File: src/rtl/clk_div_pkg.sv
// Shared types and constants for the fractional clock divider.
package clk_div_pkg;

    localparam int DEF_CNT_W = 16;
    localparam int MIN_DIV   = 2;

    typedef struct packed {
        logic [DEF_CNT_W-1:0] div_int;
        logic [DEF_CNT_W-1:0] frac_num;
        logic [DEF_CNT_W-1:0] frac_den;
    } cfg_t;

    typedef enum logic {
        MODE_INT,
        MODE_FRAC
    } mode_e;

endpackage

File: src/rtl/clk_div_frac_if.sv
// Control/status bundle of the fractional clock divider.
interface clk_div_frac_if #(
    parameter int CNT_W = 16
);
    logic             en;
    logic             cfg_load;
    logic [CNT_W-1:0] div_int;
    logic [CNT_W-1:0] frac_num;
    logic [CNT_W-1:0] frac_den;
    logic             clk_out;
    logic             tick;
    logic             cfg_ack;
    logic             cfg_err;

    modport master (
        output en, cfg_load, div_int, frac_num, frac_den,
        input  clk_out, tick, cfg_ack, cfg_err
    );

    modport slave (
        input  en, cfg_load, div_int, frac_num, frac_den,
        output clk_out, tick, cfg_ack, cfg_err
    );
endinterface

File: src/rtl/clk_div_frac_acc.sv
// Dual-modulus period selector: accumulates num per period and picks
// N or N+1 for the period that starts on the wrap edge.
module clk_div_frac_acc
    import clk_div_pkg::*;
#(
    parameter int CNT_W   = DEF_CNT_W,
    parameter int DEF_DIV = 4
) (
    input  logic             clk_in,
    input  logic             rst,
    input  logic             step,
    input  logic             clear,
    input  mode_e            mode,
    input  logic [CNT_W-1:0] div_n,
    input  logic [CNT_W-1:0] num,
    input  logic [CNT_W-1:0] den,
    output logic [CNT_W:0]   period
);

    logic [CNT_W:0] acc_q;
    logic [CNT_W:0] acc_sum;
    logic           carry;

    // one extra bit on the sum so acc+num never wraps
    always_comb begin
        acc_sum = acc_q + {1'b0, num};
        carry   = (mode == MODE_FRAC) && (acc_sum >= {1'b0, den});
    end

    // accumulator and next-period length, restarted whenever a config is applied
    always_ff @(posedge clk_in or posedge rst) begin
        if (rst) begin
            acc_q  <= '0;
            period <= (CNT_W+1)'(DEF_DIV);
        end else if (clear) begin
            acc_q  <= '0;
            period <= {1'b0, div_n};
        end else if (step) begin
            if (mode == MODE_FRAC) begin
                acc_q <= carry ? (acc_sum - {1'b0, den}) : acc_sum;
            end
            period <= {1'b0, div_n} + {{CNT_W{1'b0}}, carry};
        end
    end

endmodule

File: src/rtl/clk_div_frac.sv
// Programmable integer/fractional clock divider with clock-enable tick.
// Config changes take effect only at period boundaries (or at once while idle).
// Optional macro CLK_DIV_DUTY50_EN adds a falling-edge flop giving 50% duty
// for odd period lengths.
module clk_div_frac
    import clk_div_pkg::*;
#(
    parameter int CNT_W   = DEF_CNT_W,
    parameter int DEF_DIV = 4
) (
    input  logic           clk_in,
    input  logic           rst,
    clk_div_frac_if.slave  bus
);

    typedef struct packed {
        logic [CNT_W-1:0] div_int;
        logic [CNT_W-1:0] frac_num;
        logic [CNT_W-1:0] frac_den;
    } cfg_w_t;

    localparam logic [CNT_W:0] ONE = (CNT_W+1)'(1);

    cfg_w_t         act_q;
    cfg_w_t         pend_q;
    cfg_w_t         legal;
    cfg_w_t         sel_cfg;
    mode_e          sel_mode;
    logic           legal_err;
    logic           pend_vld_q;
    logic [CNT_W-1:0] cnt_q;
    logic [CNT_W:0] cnt_inc;
    logic [CNT_W:0] period;
    logic           idle_q;
    logic           wrap;
    logic           restart;
    logic           apply;
    logic           pos_q;
    logic           tick_q;
    logic           ack_q;
    logic           err_q;

    // clamp an illegal pending config into a usable one and flag it
    always_comb begin
        legal     = pend_q;
        legal_err = 1'b0;
        if (pend_q.div_int < CNT_W'(MIN_DIV)) begin
            legal.div_int = CNT_W'(MIN_DIV);
            legal_err     = 1'b1;
        end
        if ((pend_q.frac_den != '0) && (pend_q.frac_num >= pend_q.frac_den)) begin
            legal.frac_num = '0;
            legal.frac_den = '0;
            legal_err      = 1'b1;
        end
    end

    // period boundary detection and config selection for the accumulator
    always_comb begin
        wrap     = bus.en && !idle_q && ({1'b0, cnt_q} == (period - ONE));
        restart  = bus.en && idle_q;
        apply    = pend_vld_q && (wrap || !bus.en);
        cnt_inc  = {1'b0, cnt_q} + ONE;
        sel_cfg  = apply ? legal : act_q;
        sel_mode = (sel_cfg.frac_den != '0) ? MODE_FRAC : MODE_INT;
    end

    clk_div_frac_acc #(
        .CNT_W   (CNT_W),
        .DEF_DIV (DEF_DIV)
    ) u_acc (
        .clk_in (clk_in),
        .rst    (rst),
        .step   (wrap && !apply),
        .clear  (apply),
        .mode   (sel_mode),
        .div_n  (sel_cfg.div_int),
        .num    (sel_cfg.frac_num),
        .den    (sel_cfg.frac_den),
        .period (period)
    );

    // period counter and registered outputs; a re-enable starts a fresh period
    always_ff @(posedge clk_in or posedge rst) begin
        if (rst) begin
            cnt_q  <= CNT_W'(DEF_DIV - 1);
            idle_q <= 1'b0;
            pos_q  <= 1'b0;
            tick_q <= 1'b0;
            ack_q  <= 1'b0;
            err_q  <= 1'b0;
        end else begin
            idle_q <= !bus.en;
            ack_q  <= apply;
            if (apply) begin
                err_q <= legal_err;
            end
            if (bus.en) begin
                cnt_q <= (wrap || restart) ? '0 : cnt_inc[CNT_W-1:0];
            end
            tick_q <= wrap || restart;
            pos_q  <= wrap || restart || (bus.en && (cnt_inc < (period >> 1)));
        end
    end

    // pending/active config registers; a load on the apply edge waits for the next boundary
    always_ff @(posedge clk_in or posedge rst) begin
        if (rst) begin
            act_q      <= '{div_int: CNT_W'(DEF_DIV), default: '0};
            pend_q     <= '0;
            pend_vld_q <= 1'b0;
        end else begin
            if (bus.cfg_load) begin
                pend_q     <= '{div_int: bus.div_int, frac_num: bus.frac_num,
                                frac_den: bus.frac_den};
                pend_vld_q <= 1'b1;
            end else if (apply) begin
                pend_vld_q <= 1'b0;
            end
            if (apply) begin
                act_q <= legal;
            end
        end
    end

`ifdef CLK_DIV_DUTY50_EN
    logic neg_q;

    // half-cycle delayed copy of the high phase, ORed in for odd periods
    always_ff @(negedge clk_in or posedge rst) begin
        if (rst) begin
            neg_q <= 1'b0;
        end else begin
            neg_q <= pos_q;
        end
    end

    assign bus.clk_out = period[0] ? (pos_q | neg_q) : pos_q;
`else
    assign bus.clk_out = pos_q;
`endif

    assign bus.tick    = tick_q;
    assign bus.cfg_ack = ack_q;
    assign bus.cfg_err = err_q;

endmodule

File: src/flat_wrapper.sv
// flat-port wrapper written by rule: the top's interface ports become plain ports
module clk_div_frac_flat import clk_div_pkg::*;
#(
    parameter int CNT_W   = DEF_CNT_W,
    parameter int DEF_DIV = 4
)
  (clk_in, rst, bus_en, bus_cfg_load, bus_div_int, bus_frac_num, bus_frac_den, bus_clk_out, bus_tick, bus_cfg_ack, bus_cfg_err);
  clk_div_frac_if #(.CNT_W(CNT_W)) bus_i ();
  input  logic clk_in;
  input  logic rst;
  input wire logic [$bits(bus_i.en)-1:0] bus_en;
  input wire logic [$bits(bus_i.cfg_load)-1:0] bus_cfg_load;
  input wire logic [$bits(bus_i.div_int)-1:0] bus_div_int;
  input wire logic [$bits(bus_i.frac_num)-1:0] bus_frac_num;
  input wire logic [$bits(bus_i.frac_den)-1:0] bus_frac_den;
  output wire logic [$bits(bus_i.clk_out)-1:0] bus_clk_out;
  output wire logic [$bits(bus_i.tick)-1:0] bus_tick;
  output wire logic [$bits(bus_i.cfg_ack)-1:0] bus_cfg_ack;
  output wire logic [$bits(bus_i.cfg_err)-1:0] bus_cfg_err;
  assign bus_i.en = bus_en;
  assign bus_i.cfg_load = bus_cfg_load;
  assign bus_i.div_int = bus_div_int;
  assign bus_i.frac_num = bus_frac_num;
  assign bus_i.frac_den = bus_frac_den;
  assign bus_clk_out = bus_i.clk_out;
  assign bus_tick = bus_i.tick;
  assign bus_cfg_ack = bus_i.cfg_ack;
  assign bus_cfg_err = bus_i.cfg_err;
  clk_div_frac #(.CNT_W(CNT_W), .DEF_DIV(DEF_DIV)) u_core (.clk_in(clk_in), .rst(rst), .bus(bus_i));
endmodule
File: config.mk
export PLATFORM = asap7
export DESIGN_NAME = clk_div_frac_flat
export DESIGN_NICKNAME = d
export VERILOG_FILES = /design/src/rtl/clk_div_pkg.sv /design/src/rtl/clk_div_frac_if.sv /design/src/rtl/clk_div_frac_acc.sv /design/src/rtl/clk_div_frac.sv /design/src/flat_wrapper.sv
export SDC_FILE = /design/constraint.sdc
export NUM_CORES = 1
export LEC_CHECK = 0
export ABC_CLOCK_PERIOD_IN_PS = 710
export BUFFER_PORTS_ARGS = -buffer_cell BUFx2_ASAP7_75t_R
export CAP_MARGIN = 20
export CELL_PAD_IN_SITES_DETAIL_PLACEMENT = 1
export CELL_PAD_IN_SITES_GLOBAL_PLACEMENT = 2
export CORE_MARGIN = 1.5
export CORE_UTILIZATION = 39
export CORNER = BC
export CTS_CLUSTER_DIAMETER = 5
export DETAILED_ROUTE_END_ITERATION = 7
export HOLD_SLACK_MARGIN = 12.0
export MAX_ROUTING_LAYER = M5
export PLACE_DENSITY_LB_ADDON = 0.12
export SLEW_MARGIN = 20
export SYNTH_ARGS = -nofsm -noshare
export SYNTH_HDL_FRONTEND = slang
export SYNTH_SLANG_ARGS = --single-unit
File: constraint.sdc
# times in ps, capacitances in fF
create_clock -name clk_in -period 710 [get_ports clk_in]
set_input_delay 71 -clock clk_in [delete_from_list [all_inputs] [get_ports clk_in]]
set_output_delay 71 -clock clk_in [all_outputs]
set_load 0.5 [all_outputs]
; ---- Yosys cells after proc, flatten, opt, wreduce, memory -nomap -nowiden
; Cells that the tools add are included.
[classes]
addsub = 5
reduce_logical = 20
order_cmp = 4
n_bitwise = 0
n_div = 0
shifts = 0
n_mux = 15
eq_ne = 1
mul = 0
[ops]
columns = operator, n
row1 = two-way mux 17 bit, 6
row2 = two-way mux 48 bit, 1
row3 = two-way mux 16 bit, 2
row4 = two-way mux 32 bit, 1
row5 = nonzero test 16 bit, 2
row6 = adder 16 x 1 -> 17 bit, 1
row7 = "adder 16 x 1 -> 17 bit, second input constant", 1
row8 = adder 17 x 16 -> 17 bit, 1
row9 = equality test 16 x 17 -> 1 bit, 1
row10 = greater-or-equal comparator 17 x 16 -> 1 bit, 1
row11 = < comparator 17 x 16 -> 1 bit, 1
row12 = "subtractor 17 x 1 -> 17 bit, second input constant", 1
row13 = subtractor 17 x 16 -> 17 bit, 1
row14 = greater-or-equal comparator 16 bit, 1
row15 = "< comparator 16 x 2 -> 1 bit, second input constant", 1
row16 = logical AND 1 bit, 8
row17 = nonzero test 2 bit, 3
row18 = two-way mux 1 bit, 5
row19 = zero test 1 bit, 3
row20 = logical OR 1 bit, 3
row21 = AND reduction 2 bit, 1
[totals]
ff_bits = 152
out_inout_bits = 4
ram_bits = 0
memories = 0
mem_bits_ro = 0
latchBits = 0

; ---- Longest topological paths before layout
; Gate-level depths: netlist of run 1.
[logic_depth]
ltp_word = 13
mapped_depth = 33

; ---- Hierarchy
; A second synthesis of run 1 with hierarchy kept.
[unflattened]
cells_unflattened = 1225
area_unflattened_um2 = 168.093
[by_module_without_submodules]
columns = mod, area_per_inst_um2, cells_each, n_inst
row1 = clk_div_frac, 100.135, 682, 1
row2 = clk_div_frac_acc, 67.957, 543, 1

; ---- Least setup slack after synthesis of run 1
; No wires, ideal clock.
[synth_path]
kind = register to register
startpoint = register u_core.u_acc.period[2]
endpoint = register u_core.u_acc.period[2]
required_time_ps = 694.2
setup_time_ps = 15.8
path_buffers = 7
arrival_ps = 800.7
path_stages_with_launch = 31
slack_ps = -106.4
cell_sequence = DFFASRHQNx1 AND4x1 BUFx6f AND3x1 XOR2x2 OR5x1 OR5x1 AND2x4 BUFx6f BUFx2 BUFx2 BUFx2 BUFx2 OR4x1 NAND2x1 FAx1 OR2x2 OR3x1 AND5x1 OR4x2 AO21x2 AOI221x1 AOI21x1 OR5x1 OR3x1 OA221x2 AOI22x1 BUFx2 AND3x1 XNOR2x2 OAI22x1
[synth_via]
elab_chain_len = 12
word_cells_on_any_way = 17
classes_between = add/sub: 3 / order compare: 1 / eq/ne: 1 / mux: 4 / reduce/logical: 8
[synth_lines]
columns = element, line
row1 = "start, declared", clk_div_frac_acc.sv:17  ; output logic [CNT_W:0] period
row2 = "start signal, assigned", clk_div_frac_acc.sv:34  ; period <= (CNT_W+1)'(DEF_DIV);
row3 = "start signal, assigned", clk_div_frac_acc.sv:37  ; period <= {1'b0, div_n};
row4 = "start signal, assigned", clk_div_frac_acc.sv:42  ; period <= {1'b0, div_n} + {{CNT_W{1'b0}}, carry};
row5 = subtractor 17 x 1 -> 17 bit (*), clk_div_frac.sv:60  ; wrap = bus.en && !idle_q && ({1'b0, cnt_q} == (period - ONE));
row6 = equality test 16 x 17 -> 1 bit (*), clk_div_frac.sv:60
row7 = logical AND 1 bit (*), clk_div_frac.sv:60
row8 = logical OR 1 bit, clk_div_frac.sv:62  ; apply = pend_vld_q && (wrap || !bus.en);
row9 = logical AND 1 bit, clk_div_frac.sv:62
row10 = two-way mux 48 bit, -
row11 = adder 17 x 16 -> 17 bit or nonzero test 16 bit (tied branches), "clk_div_frac_acc.sv:26, clk_div_frac.sv:65"
row12 = greater-or-equal comparator 17 x 16 -> 1 bit or two-way mux 1 bit (tied branches), "clk_div_frac_acc.sv:27, clk_div_frac.sv:65"
row13 = logical AND 1 bit, clk_div_frac_acc.sv:27  ; carry = (mode == MODE_FRAC) && (acc_sum >= {1'b0, den});
row14 = adder 16 x 1 -> 17 bit, clk_div_frac_acc.sv:42
row15 = two-way mux 17 bit, clk_div_frac_acc.sv:38  ; end else if (step) begin
row16 = two-way mux 17 bit, clk_div_frac_acc.sv:35  ; end else if (clear) begin
; Mark *: on every way between the ends. The rest lies on a longest branch, timed or not. The select of a mux whose other input is x is not followed.
; A chain may end at the register's enable or synchronous reset.

; ---- Final worst setup path of run 1
[layout_path]
startpoint = register u_core.u_acc.period[1]
endpoint = register u_core.u_acc.acc_q[7]
[layout_via]
elab_chain_len = 13
word_cells_on_any_way = 21
classes_between = add/sub: 3 / order compare: 1 / eq/ne: 1 / mux: 6 / reduce/logical: 10
[layout_lines]
columns = element, line
row1 = subtractor 17 x 1 -> 17 bit (*), clk_div_frac.sv:60
row2 = equality test 16 x 17 -> 1 bit (*), clk_div_frac.sv:60
row3 = logical AND 1 bit (*), clk_div_frac.sv:60
row4 = logical OR 1 bit, clk_div_frac.sv:62
row5 = logical AND 1 bit, clk_div_frac.sv:62
row6 = two-way mux 48 bit, -
row7 = adder 17 x 16 -> 17 bit or nonzero test 16 bit (tied branches), "clk_div_frac_acc.sv:26, clk_div_frac.sv:65"
row8 = greater-or-equal comparator 17 x 16 -> 1 bit or two-way mux 1 bit (tied branches), "clk_div_frac_acc.sv:27, clk_div_frac.sv:65"
row9 = logical AND 1 bit, clk_div_frac_acc.sv:27
row10 = two-way mux 17 bit, clk_div_frac_acc.sv:40  ; acc_q <= carry ? (acc_sum - {1'b0, den}) : acc_sum;
row11 = two-way mux 17 bit, clk_div_frac_acc.sv:39  ; if (mode == MODE_FRAC) begin
row12 = two-way mux 17 bit, clk_div_frac_acc.sv:38
row13 = two-way mux 17 bit, clk_div_frac_acc.sv:35
row14 = "end signal, assigned", clk_div_frac_acc.sv:40
row15 = "end, declared", clk_div_frac_acc.sv:20  ; logic [CNT_W:0] acc_q;
; Marked as above.

==> results.toml, run 1 <==
[logic_synthesis]
synthTopCellsByArea = "DFFASRHQNx1 (33%), XNOR2x2 (6.6%), OA21x2 (6.1%), NAND2x1 (5.9%), AO21x1 (4.1%)"
synth-xor-area-share_pct = 9.41
synthFlopType = "DFFASRHQNx1"
syn_area_per_cell_um2 = 0.137
yosys.area.top_type = "DFFASRHQNx1"
synthAdderAreaFrac_pct = 2.35
synthSimpleGateAreaFrac_pct = 23.2
yosys_warnings = 1
synth_cell_type_count = 52
synth_compound_area_share_pct = 26.1
yosys.area.top_type_share_pct = 33.0
seq_area_frac_synth_pct = 33.0
netlist_area_um2 = 175
synth_comb_area_leader = "compound AO/OA/AOI/OAI gates"
synthArstFlopShare_pct = 100
synth_seq_cells = 152
synth_cells = 1270

[run]
cap_violations = 0

[sta]
worstMarginPinSlew_ps = 230
period_share_pct = 97.8
period_minus_slack_ps = 695
setup_viol = 0
hold_viol = 0
max_freq_mhz = 1440
final.setup_skew_ps = 8.76
hold_ws_ps = 17.6
max_slew_margin_pct = 28.0
maxSlewViolCount = 0

[drt]
vias = 13004
final_antenna_net_count = 0
firstDrtPassIters = 3
drcViolationCount = 0
drtIter0Drc = 237
wirelength_um = 4380
vias_per_cell = 7.78
avgRoutedWirePerCell_um = 2.62

[grt]
track_usage_pct = 11.8
grt_pass1_vias = 11718
grt_overflow = 0
grt_pass1_wl_um = 6680
grt_max_degree = 90

[die]
initial_core_util_pct = 39.8
fp.dieH_um = 24.2
chipWidth_um = 24.2
dieArea_um2 = 583
io_pins = 56
num_rows = 77
core_area_um2 = 439

[finish]
fin_area_um2 = 197
stdcell_count = 1671
final_nets = 1560
fin_util_pct = 44.8
layout_common_cells = "DFFASRHQNx1 (152), TIEHIx1 (152), NAND2x1 (117)"
drive_gt1_share_pct = 35.2
area_growth_pct = 12.6
n_antenna_cell = 0

[worst_setup_path]
cp_max_fo = 14
required_ps = 759
start_kind = "flop"
r2r_slack_ps = 15
r2r.worst_path.cells = 25
cp-endpoint = "u_core.u_acc.acc_q[7]"
cp-end-kind = "flop"
worst-setup-path-type = "reg2reg"
worstPathArrival_ps = 744
timing.rr.start = "u_core.u_acc.period[1]"
r2r_end = "u_core.u_acc.acc_q[7]"
crit_start = "u_core.u_acc.period[1]"

[pwr]
p_per_area_nw_per_um2 = 6340
power.total_mw = 1.25
irDropWorstVdd_mv = 1.96
p_leak_nw = 110

[clocking]
numCtsBuffers = 17
cts.clk_slew.worst_paths_ps = 13
htreeDepth = 4
clock_sinks = 152
cts_tree = "done"
clock_path_buffers = 2
cts_root_buf = "BUFx4"
clock_latency_ps = 71

[hold_path]
holdCritPathClass = "in2reg"

[placement]
dp_cells = 1593
postPlaceCellArea_um2 = 187
dp_hpwl_um = 3320
routabilityCongestion = 0.627
portBuffers = 55

[status]
status = "finished clean"
critical path: stages, from the launching register on:
cell and delay [ps]:
DFFASRHQNx1 43, AND4x2 42, AND3x4 26, XOR2x2 19, OR5x1 31, OR5x1 35
AND2x4 23, OR4x1 29, NAND2x1 13, FAx1 17, BUFx6f 19, OR3x1 20
AO21x1 15, AND5x1 20, OR4x2 39, AO21x2 28, AO21x1 19, AND3x1 17
OR5x1 34, OR3x1 25, OA221x2 29, AOI22x1 29, BUFx6f 27, AND3x1 22
XNOR2x2 26, OAI22x1 10
report_power, final:
group	internal, mW	total (mW)	switching [mW]
Clock	0.157	0.308	0.152
Sequential	0.306	0.338	0.0329
Combinational	0.298	0.599	0.300
Total	0.760	1.25	0.485
layer usage:
metal	track usage (%)	vias up	routed length, µm
M7	-	-	0
M6	-	0	0
M5	1.41	0	48
M4	2.61	39	316
M3	16.2	535	1960
M2	24.3	7600	2050
M1	-	4830	-
logic make-up after synthesis:
kind of cell / after synthesis
simple gates: 423
compound gates: 385
buf+inv: 178
flops: 152
xor+xnor: 102
fa+ha+maj: 29
other cells: 1
registers in the layout, indices dropped and copies added (netlist names):
register	count
u_core.bus.tick	1
u_core.bus.clk_out	1
u_core.idle_q	1
u_core.cnt_q	16
u_core.u_acc.acc_q	17
u_core.pend_q	48
u_core.pend_vld_q	1
u_core.bus.cfg_err	1
u_core.bus.cfg_ack	1
u_core.act_q	48
u_core.u_acc.period	17
stage by stage:
stage / setup TNS [ps] / setup WS, ps
2_1_floorplan: -574 / -32.8
3_3_place_gp: 0 / 15.3
3_5_place_dp: 0 / 10.2
4_1_cts: 0 / 6.33
5_1_grt: -0.229 / -0.229
6_report: 0 / 15.3
cells in the mapped netlist (7+ instances only):
library cell / instances
AND2x2: 67
AND5x1: 12
AO221x1: 14
AOI211x1: 9
MAJx2: 25
OA211x2: 17
OAI21x1: 27
AOI21x1: 39
OR3x1: 52
XOR2x2: 26
OAI22x1: 14
OR2x2: 18
NAND3x1: 16
AOI221x1: 7
INVx1: 110
NOR2x1: 20
AO21x1: 82
NAND2x1: 118
AND4x1: 27
BUFx6f: 7
AND3x1: 55
OR4x1: 12
DFFASRHQNx1: 152
AO211x2: 10
XNOR2x2: 72
AO22x1: 14
OA21x2: 104
OR5x1: 12
BUFx2: 57
AO32x1: 27
how the worst min path moves through the flow:
| stage | depth (start not counted) | slack, ps | to | start |
|---|---|---|---|---|
| detailed placement | 1 | 38 | u_core.u_acc.acc_q[16] | u_core.u_acc.acc_q[16] |
| global route | 2 | 12 | u_core.pend_q[11] | bus_frac_den[11] |
| global placement | 1 | 38 | u_core.u_acc.acc_q[16] | u_core.u_acc.acc_q[16] |
| finish | 2 | 18 | u_core.pend_vld_q | bus_cfg_load |
| floorplan | 1 | 37 | u_core.u_acc.acc_q[16] | u_core.u_acc.acc_q[16] |
| CTS | 2 | 12 | u_core.pend_q[11] | bus_frac_den[11] |
timing repair:
item / in CTS / in global routing
hold buffers: 31 / 14
setup buffers: 0 / 1
hold endpoints to repair: 31 / 14
resized for setup: 0 / 2
endpoints found under the setup margin: 0 / 19
area by class of cell:
type | instances | area [µm²]
Clock buffer | 19 | 3.62
Clock inverter | 13 | 2.20
Fill cell | 2815 | 242
Inverter | 111 | 4.91
Multi-Input combinational cell | 939 | 107
Sequential cell | 152 | 57.6
Tap cell | 154 | 4.49
Tie cell | 152 | 6.65
Timing Repair Buffer | 131 | 10.2
Note: power is estimated with default switching activity, not from simulation.
==> run 2: changes to the inputs <==
--- a/config.mk
+++ b/config.mk
@@ -17,7 +17,7 @@
 export DETAILED_ROUTE_END_ITERATION = 7
 export HOLD_SLACK_MARGIN = 12.0
 export MAX_ROUTING_LAYER = M5
-export PLACE_DENSITY_LB_ADDON = 0.12
+export PLACE_DENSITY_LB_ADDON = 0.1
 export SLEW_MARGIN = 20
 export SYNTH_ARGS = -nofsm -noshare
 export SYNTH_HDL_FRONTEND = slang
==> results.toml, run 2 (synthesized netlist as in run 1, its figures left out) <==
[pwr]
p_leak_nw = 111
irDropWorstVdd_mv = 1.86
power.total_mw = 1.27
p_per_area_nw_per_um2 = 6370

[drt]
final_antenna_net_count = 0
drtIter0Drc = 247
drcViolationCount = 0
vias_per_cell = 7.77
avgRoutedWirePerCell_um = 2.62
vias = 13069
firstDrtPassIters = 4
wirelength_um = 4400

[finish]
fillers = 2770
multiInputGateArea_um2 = 107
stdcell_count = 1681
layout_common_cells = "DFFASRHQNx1 (152), TIEHIx1 (152), NAND2x1 (117)"
top_regs = "u_core.act_q (48), u_core.pend_q (48)"
regArea_um2 = 57.6
area_growth_pct = 13.7
n_antenna_cell = 0
drive_gt1_share_pct = 35.6
final_nets = 1570

[die]
chipWidth_um = 24.2
core_area_um2 = 439
io_pins = 56
num_rows = 77
initial_core_util_pct = 39.8
fp.dieH_um = 24.2
dieArea_um2 = 583

[clocking]
cts.clk_slew.worst_paths_ps = 15
cts_tree = "done"
numCtsBuffers = 17
clock_path_buffers = 2
htreeDepth = 4
clock_latency_ps = 68
clock_sinks = 152
cts_root_buf = "BUFx4"

[sta]
max_freq_mhz = 1440
hold_ws_ps = 21.9
period_share_pct = 97.5
rsz0062_at_grt = "no"
final.setup_skew_ps = 6.09
worstMarginPinSlew_ps = 192
tns_ps = 0
max_slew_margin_pct = 39.9
hold_viol = 0
setup_viol = 0
maxSlewViolCount = 0
period_minus_slack_ps = 692
setup_ws_ps = 17.6

[placement]
dp_cells = 1594
portBuffers = 55
routabilityCongestion = 0.626
dp_slack_ps = 2.97
dp_hpwl_um = 3350

[hold_path]
hp-start = "bus_cfg_load"
holdCritPathClass = "in2reg"

[worst_setup_path]
cp_max_fo = 11
start_kind = "flop"
crit_start = "u_core.u_acc.period[3]"
worst-setup-path-type = "reg2reg"
worstPathArrival_ps = 752
timing.rr.start = "u_core.u_acc.period[3]"
cp-end-kind = "flop"
required_ps = 770

[grt]
grt_pass1_vias = 11682
grt_max_degree = 115
grt_overflow = 0
track_usage_pct = 11.8
grt_pass1_wl_um = 6680

[run]
cap_violations = 0

[status]
status = "finished clean"
-- run 2: cell count changes in the layout (fill, tap and decap cells not counted) --
cell | previous run | this run
BUFx3 | 28 | 34
CKINVDCx6p67 | 2 | 6
BUFx2 | 101 | 104
CKINVDCx8 | 0 | 2
INVx4 | 4 | 2
INVx5 | 5 | 3
AND4x1 | 25 | 26
AND4x2 | 2 | 1
BUFx8 | 1 | 0
CKINVDCx5p33 | 2 | 1
INVx3 | 1 | 2
-- run 2: worst max-delay path: stages, from the launching register on --
cell         delay, ps
DFFASRHQNx1         44
AND4x2              43
AND3x4              26
XOR2x2              19
OR5x1               33
OR5x1               37
AND2x4              23
OR4x1               28
NAND2x1             13
FAx1                18
BUFx6f              19
OR2x2               18
OR3x1               20
AND5x1              17
OR4x2               39
AO21x2              28
AOI221x1            21
AOI21x1             16
OR5x1               34
OR3x1               26
OA221x2             29
AOI22x1             13
BUFx3               19
AND2x4              21
AND3x4              24
AND5x1              31
AOI211x1             8
-- run 2: power breakdown --
group / switching (mW) / leakage, nW / internal [mW]
clock: 0.165 / 4.69 / 0.154
combinational: 0.304 / 88.8 / 0.304
sequential: 0.0320 / 17.8 / 0.305
total: 0.502 / 111 / 0.763
-- run 2: cell type report --
cell class              count  share of cell area, %
flip-flops and latches    152                   29.0
tie cells                 152                   3.35
repair buffers            141                   5.54
clock inverters            15                   1.82
multi-input cells         939                   53.8
inverters                 111                   2.48
clock buffers              17                   1.70
well taps                 154                   2.26
-- run 2: final timing paths --
kind | cells after the start | slack [ps] | endpoint
worst min register to register | 1 | 38 | u_core.u_acc.acc_q[16]
worst min-delay path | 2 | 22 | u_core.pend_vld_q
min in group asynchronous | 3 | 22 | u_core.pend_q[39]
worst max register to register | 26 | 18 | u_core.u_acc.period[6]
worst max-delay path | 26 | 18 | u_core.u_acc.period[6]
max in group asynchronous | 4 | 559 | u_core.u_acc.acc_q[7]
-- run 2: through the flow --
step | util, % | area, µm²
6_report | 45.2 | 198
4_1_cts | 45.1 | 198
5_1_grt | 45.2 | 198
2_1_floorplan | - | 183
3_5_place_dp | 42.7 | 187
3_3_place_gp | 42.7 | 187
-- run 2: timing repair --
action                     in CTS  in global routing
resized for setup               1                  0
setup endpoints to repair       1                 19
hold buffers                   47                  2
setup buffers                   0                  6
pin swaps                       0                  2
hold endpoints to repair       47                  4
-- run 2: routing by layer --
layer	vias to the layer above	GRT usage, %	wire length (µm)
M7	-	-	0
M2	7638	24.1	2090
M4	44	2.59	297
M1	4848	-	-
M6	0	-	0
M3	539	16.3	1950
M5	0	1.61	58
==> run 3: changes to the inputs <==
--- a/config.mk
+++ b/config.mk
@@ -6,15 +6,16 @@
 export NUM_CORES = 1
 export LEC_CHECK = 0
 export ABC_CLOCK_PERIOD_IN_PS = 710
-export BUFFER_PORTS_ARGS = -buffer_cell BUFx2_ASAP7_75t_R
 export CAP_MARGIN = 20
 export CELL_PAD_IN_SITES_DETAIL_PLACEMENT = 1
 export CELL_PAD_IN_SITES_GLOBAL_PLACEMENT = 2
 export CORE_MARGIN = 1.5
-export CORE_UTILIZATION = 39
+export CORE_UTILIZATION = 41
 export CORNER = BC
+export CTS_BUF_LIST = BUFx2_ASAP7_75t_R BUFx4_ASAP7_75t_R BUFx8_ASAP7_75t_R
 export CTS_CLUSTER_DIAMETER = 5
 export DETAILED_ROUTE_END_ITERATION = 7
+export DONT_BUFFER_PORTS = 1
 export HOLD_SLACK_MARGIN = 12.0
 export MAX_ROUTING_LAYER = M5
 export PLACE_DENSITY_LB_ADDON = 0.1
==> results.toml, run 3 (synthesized netlist as in run 1, its figures left out) <==
[placement]
portBuffers = 0
postPlaceCellArea_um2 = 184
routabilityCongestion = 0.655
dp_hpwl_um = 3320

[worst_setup_path]
critical_path_buf_inv_count = 2
start_kind = "flop"
required_ps = 755
r2r.worst_path.cells = 25
cp-end-kind = "flop"
cpMaxStageDelayCell = "DFFASRHQNx1"
slowest_delay_ps = 54
cp_top_family = "simple AND/OR/NAND/NOR gates"
worstPathArrival_ps = 736
r2r_slack_ps = 19
cp_max_fo = 14
r2r_end = "u_core.u_acc.acc_q[7]"
worst-setup-path-type = "reg2reg"
timing.rr.start = "u_core.u_acc.period[10]"

[sta]
max_slew_margin_pct = 44.7
period_share_pct = 97.3
tns_ps = 0
hold_viol = 0
period_minus_slack_ps = 691
rsz0062_at_grt = "no"
hold_ws_ps = 18.7
final.setup_skew_ps = 5.24
worstMarginPinSlew_ps = 177
maxSlewViolCount = 0
max_freq_mhz = 1450
setup_viol = 0

[hold_path]
hp-start = "bus_en"
whs_endpoint = "u_core.cnt_q[0]"
holdPathStages = 2
holdCritPathClass = "in2reg"

[clocking]
clock_latency_ps = 64
cts.clk_slew.worst_paths_ps = 15
cts_tree = "done"
clock_sinks = 152
cts_root_buf = "BUFx4"
numCtsBuffers = 17
htreeDepth = 4
clock_path_buffers = 2

[drt]
top_layer = "M5"
final_antenna_net_count = 0
drcViolationCount = 0
avgRoutedWirePerCell_um = 2.67
vias_per_cell = 7.87
wl_m3_um = 1900
wirelength_um = 4320
drtIter0Drc = 263
dr_wl_m4_um = 304
vias = 12740
firstDrtPassIters = 4
routedLengthm2_um = 2040

[grt]
grt_max_degree = 84
track_usage_pct = 12.1
grt_pass1_wl_um = 6520
grt_overflow = 0
grt_pass1_vias = 11364

[die]
dieArea_um2 = 558
chipWidth_um = 23.6
fp.dieH_um = 23.6
io_pins = 56
core_area_um2 = 417
initial_core_util_pct = 41.9
num_rows = 75

[finish]
multiInputGateArea_um2 = 107
area_growth_pct = 10.4
drive_gt1_share_pct = 33.0
layout_common_cells = "DFFASRHQNx1 (152), TIEHIx1 (152), NAND2x1 (117)"
regArea_um2 = 57.6
top_regs = "u_core.act_q (48), u_core.pend_q (48)"
n_antenna_cell = 0
fillers = 2664
final_nets = 1513
fin_area_um2 = 193

[pwr]
p_per_area_nw_per_um2 = 6230
power.total_mw = 1.20
irDropWorstVdd_mv = 1.88
p_leak_nw = 108

[status]
status = "finished clean"

[run]
cap_violations = 0
-- run 3: metal layers --
metal  track usage, %  vias to the layer above
M1                  -                     4734
M2               24.7                     7458
M3               16.3                      500
M4               2.72                       48
M5               1.86                        0
M6                  -                        0
M7                  -                        -
-- run 3: layout make-up --
type | instances | area share [%]
Tie cell | 152 | 3.45
Inverter | 111 | 2.55
Clock buffer | 19 | 1.69
Multi-Input combinational cell | 939 | 55.5
Timing Repair Buffer | 84 | 3.77
Sequential cell | 152 | 29.9
Tap cell | 150 | 2.27
Clock inverter | 11 | 0.886
-- run 3: stage by stage --
step | cells | utilization [%] | setup WS [ps]
final | 1618 | 46.2 | 18.9
after global routing | 1618 | 46.2 | 1.85
after CTS | 1617 | 46.2 | 7.54
after detailed placement | 1535 | 44.1 | 12.4
after global placement | 1533 | 43.9 | 18.5
after floorplan | 1421 | - | -32.8
-- run 3: worst max-delay path by stage --
stage / from / end / slack (ps) / cells after the start
finish: u_core.u_acc.period[10] / u_core.u_acc.acc_q[7] / 19 / 25
detailed placement: u_core.u_acc.period[1] / u_core.u_acc.acc_q[7] / 12 / 26
global placement: u_core.u_acc.period[3] / u_core.u_acc.acc_q[14] / 19 / 24
global route: u_core.u_acc.period[10] / u_core.u_acc.acc_q[7] / 2 / 25
floorplan: u_core.u_acc.period[0] / u_core.u_acc.period[3] / -33 / 30
CTS: u_core.u_acc.period[1] / u_core.u_acc.acc_q[7] / 8 / 26
-- run 3: repair_timing --
item / CTS / global route
setup endpoints to repair: 0 / 17
hold endpoints to repair: 75 / 0
gates resized for setup: 0 / 3
hold buffers: 52 / 0
setup buffers: 0 / 1
-- run 3: power by group --
group / internal, mW / total [mW] / switching (mW)
logic: 0.295 / 0.595 / 0.300
clock network: 0.130 / 0.268 / 0.138
registers: 0.305 / 0.337 / 0.0323
total: 0.730 / 1.20 / 0.470
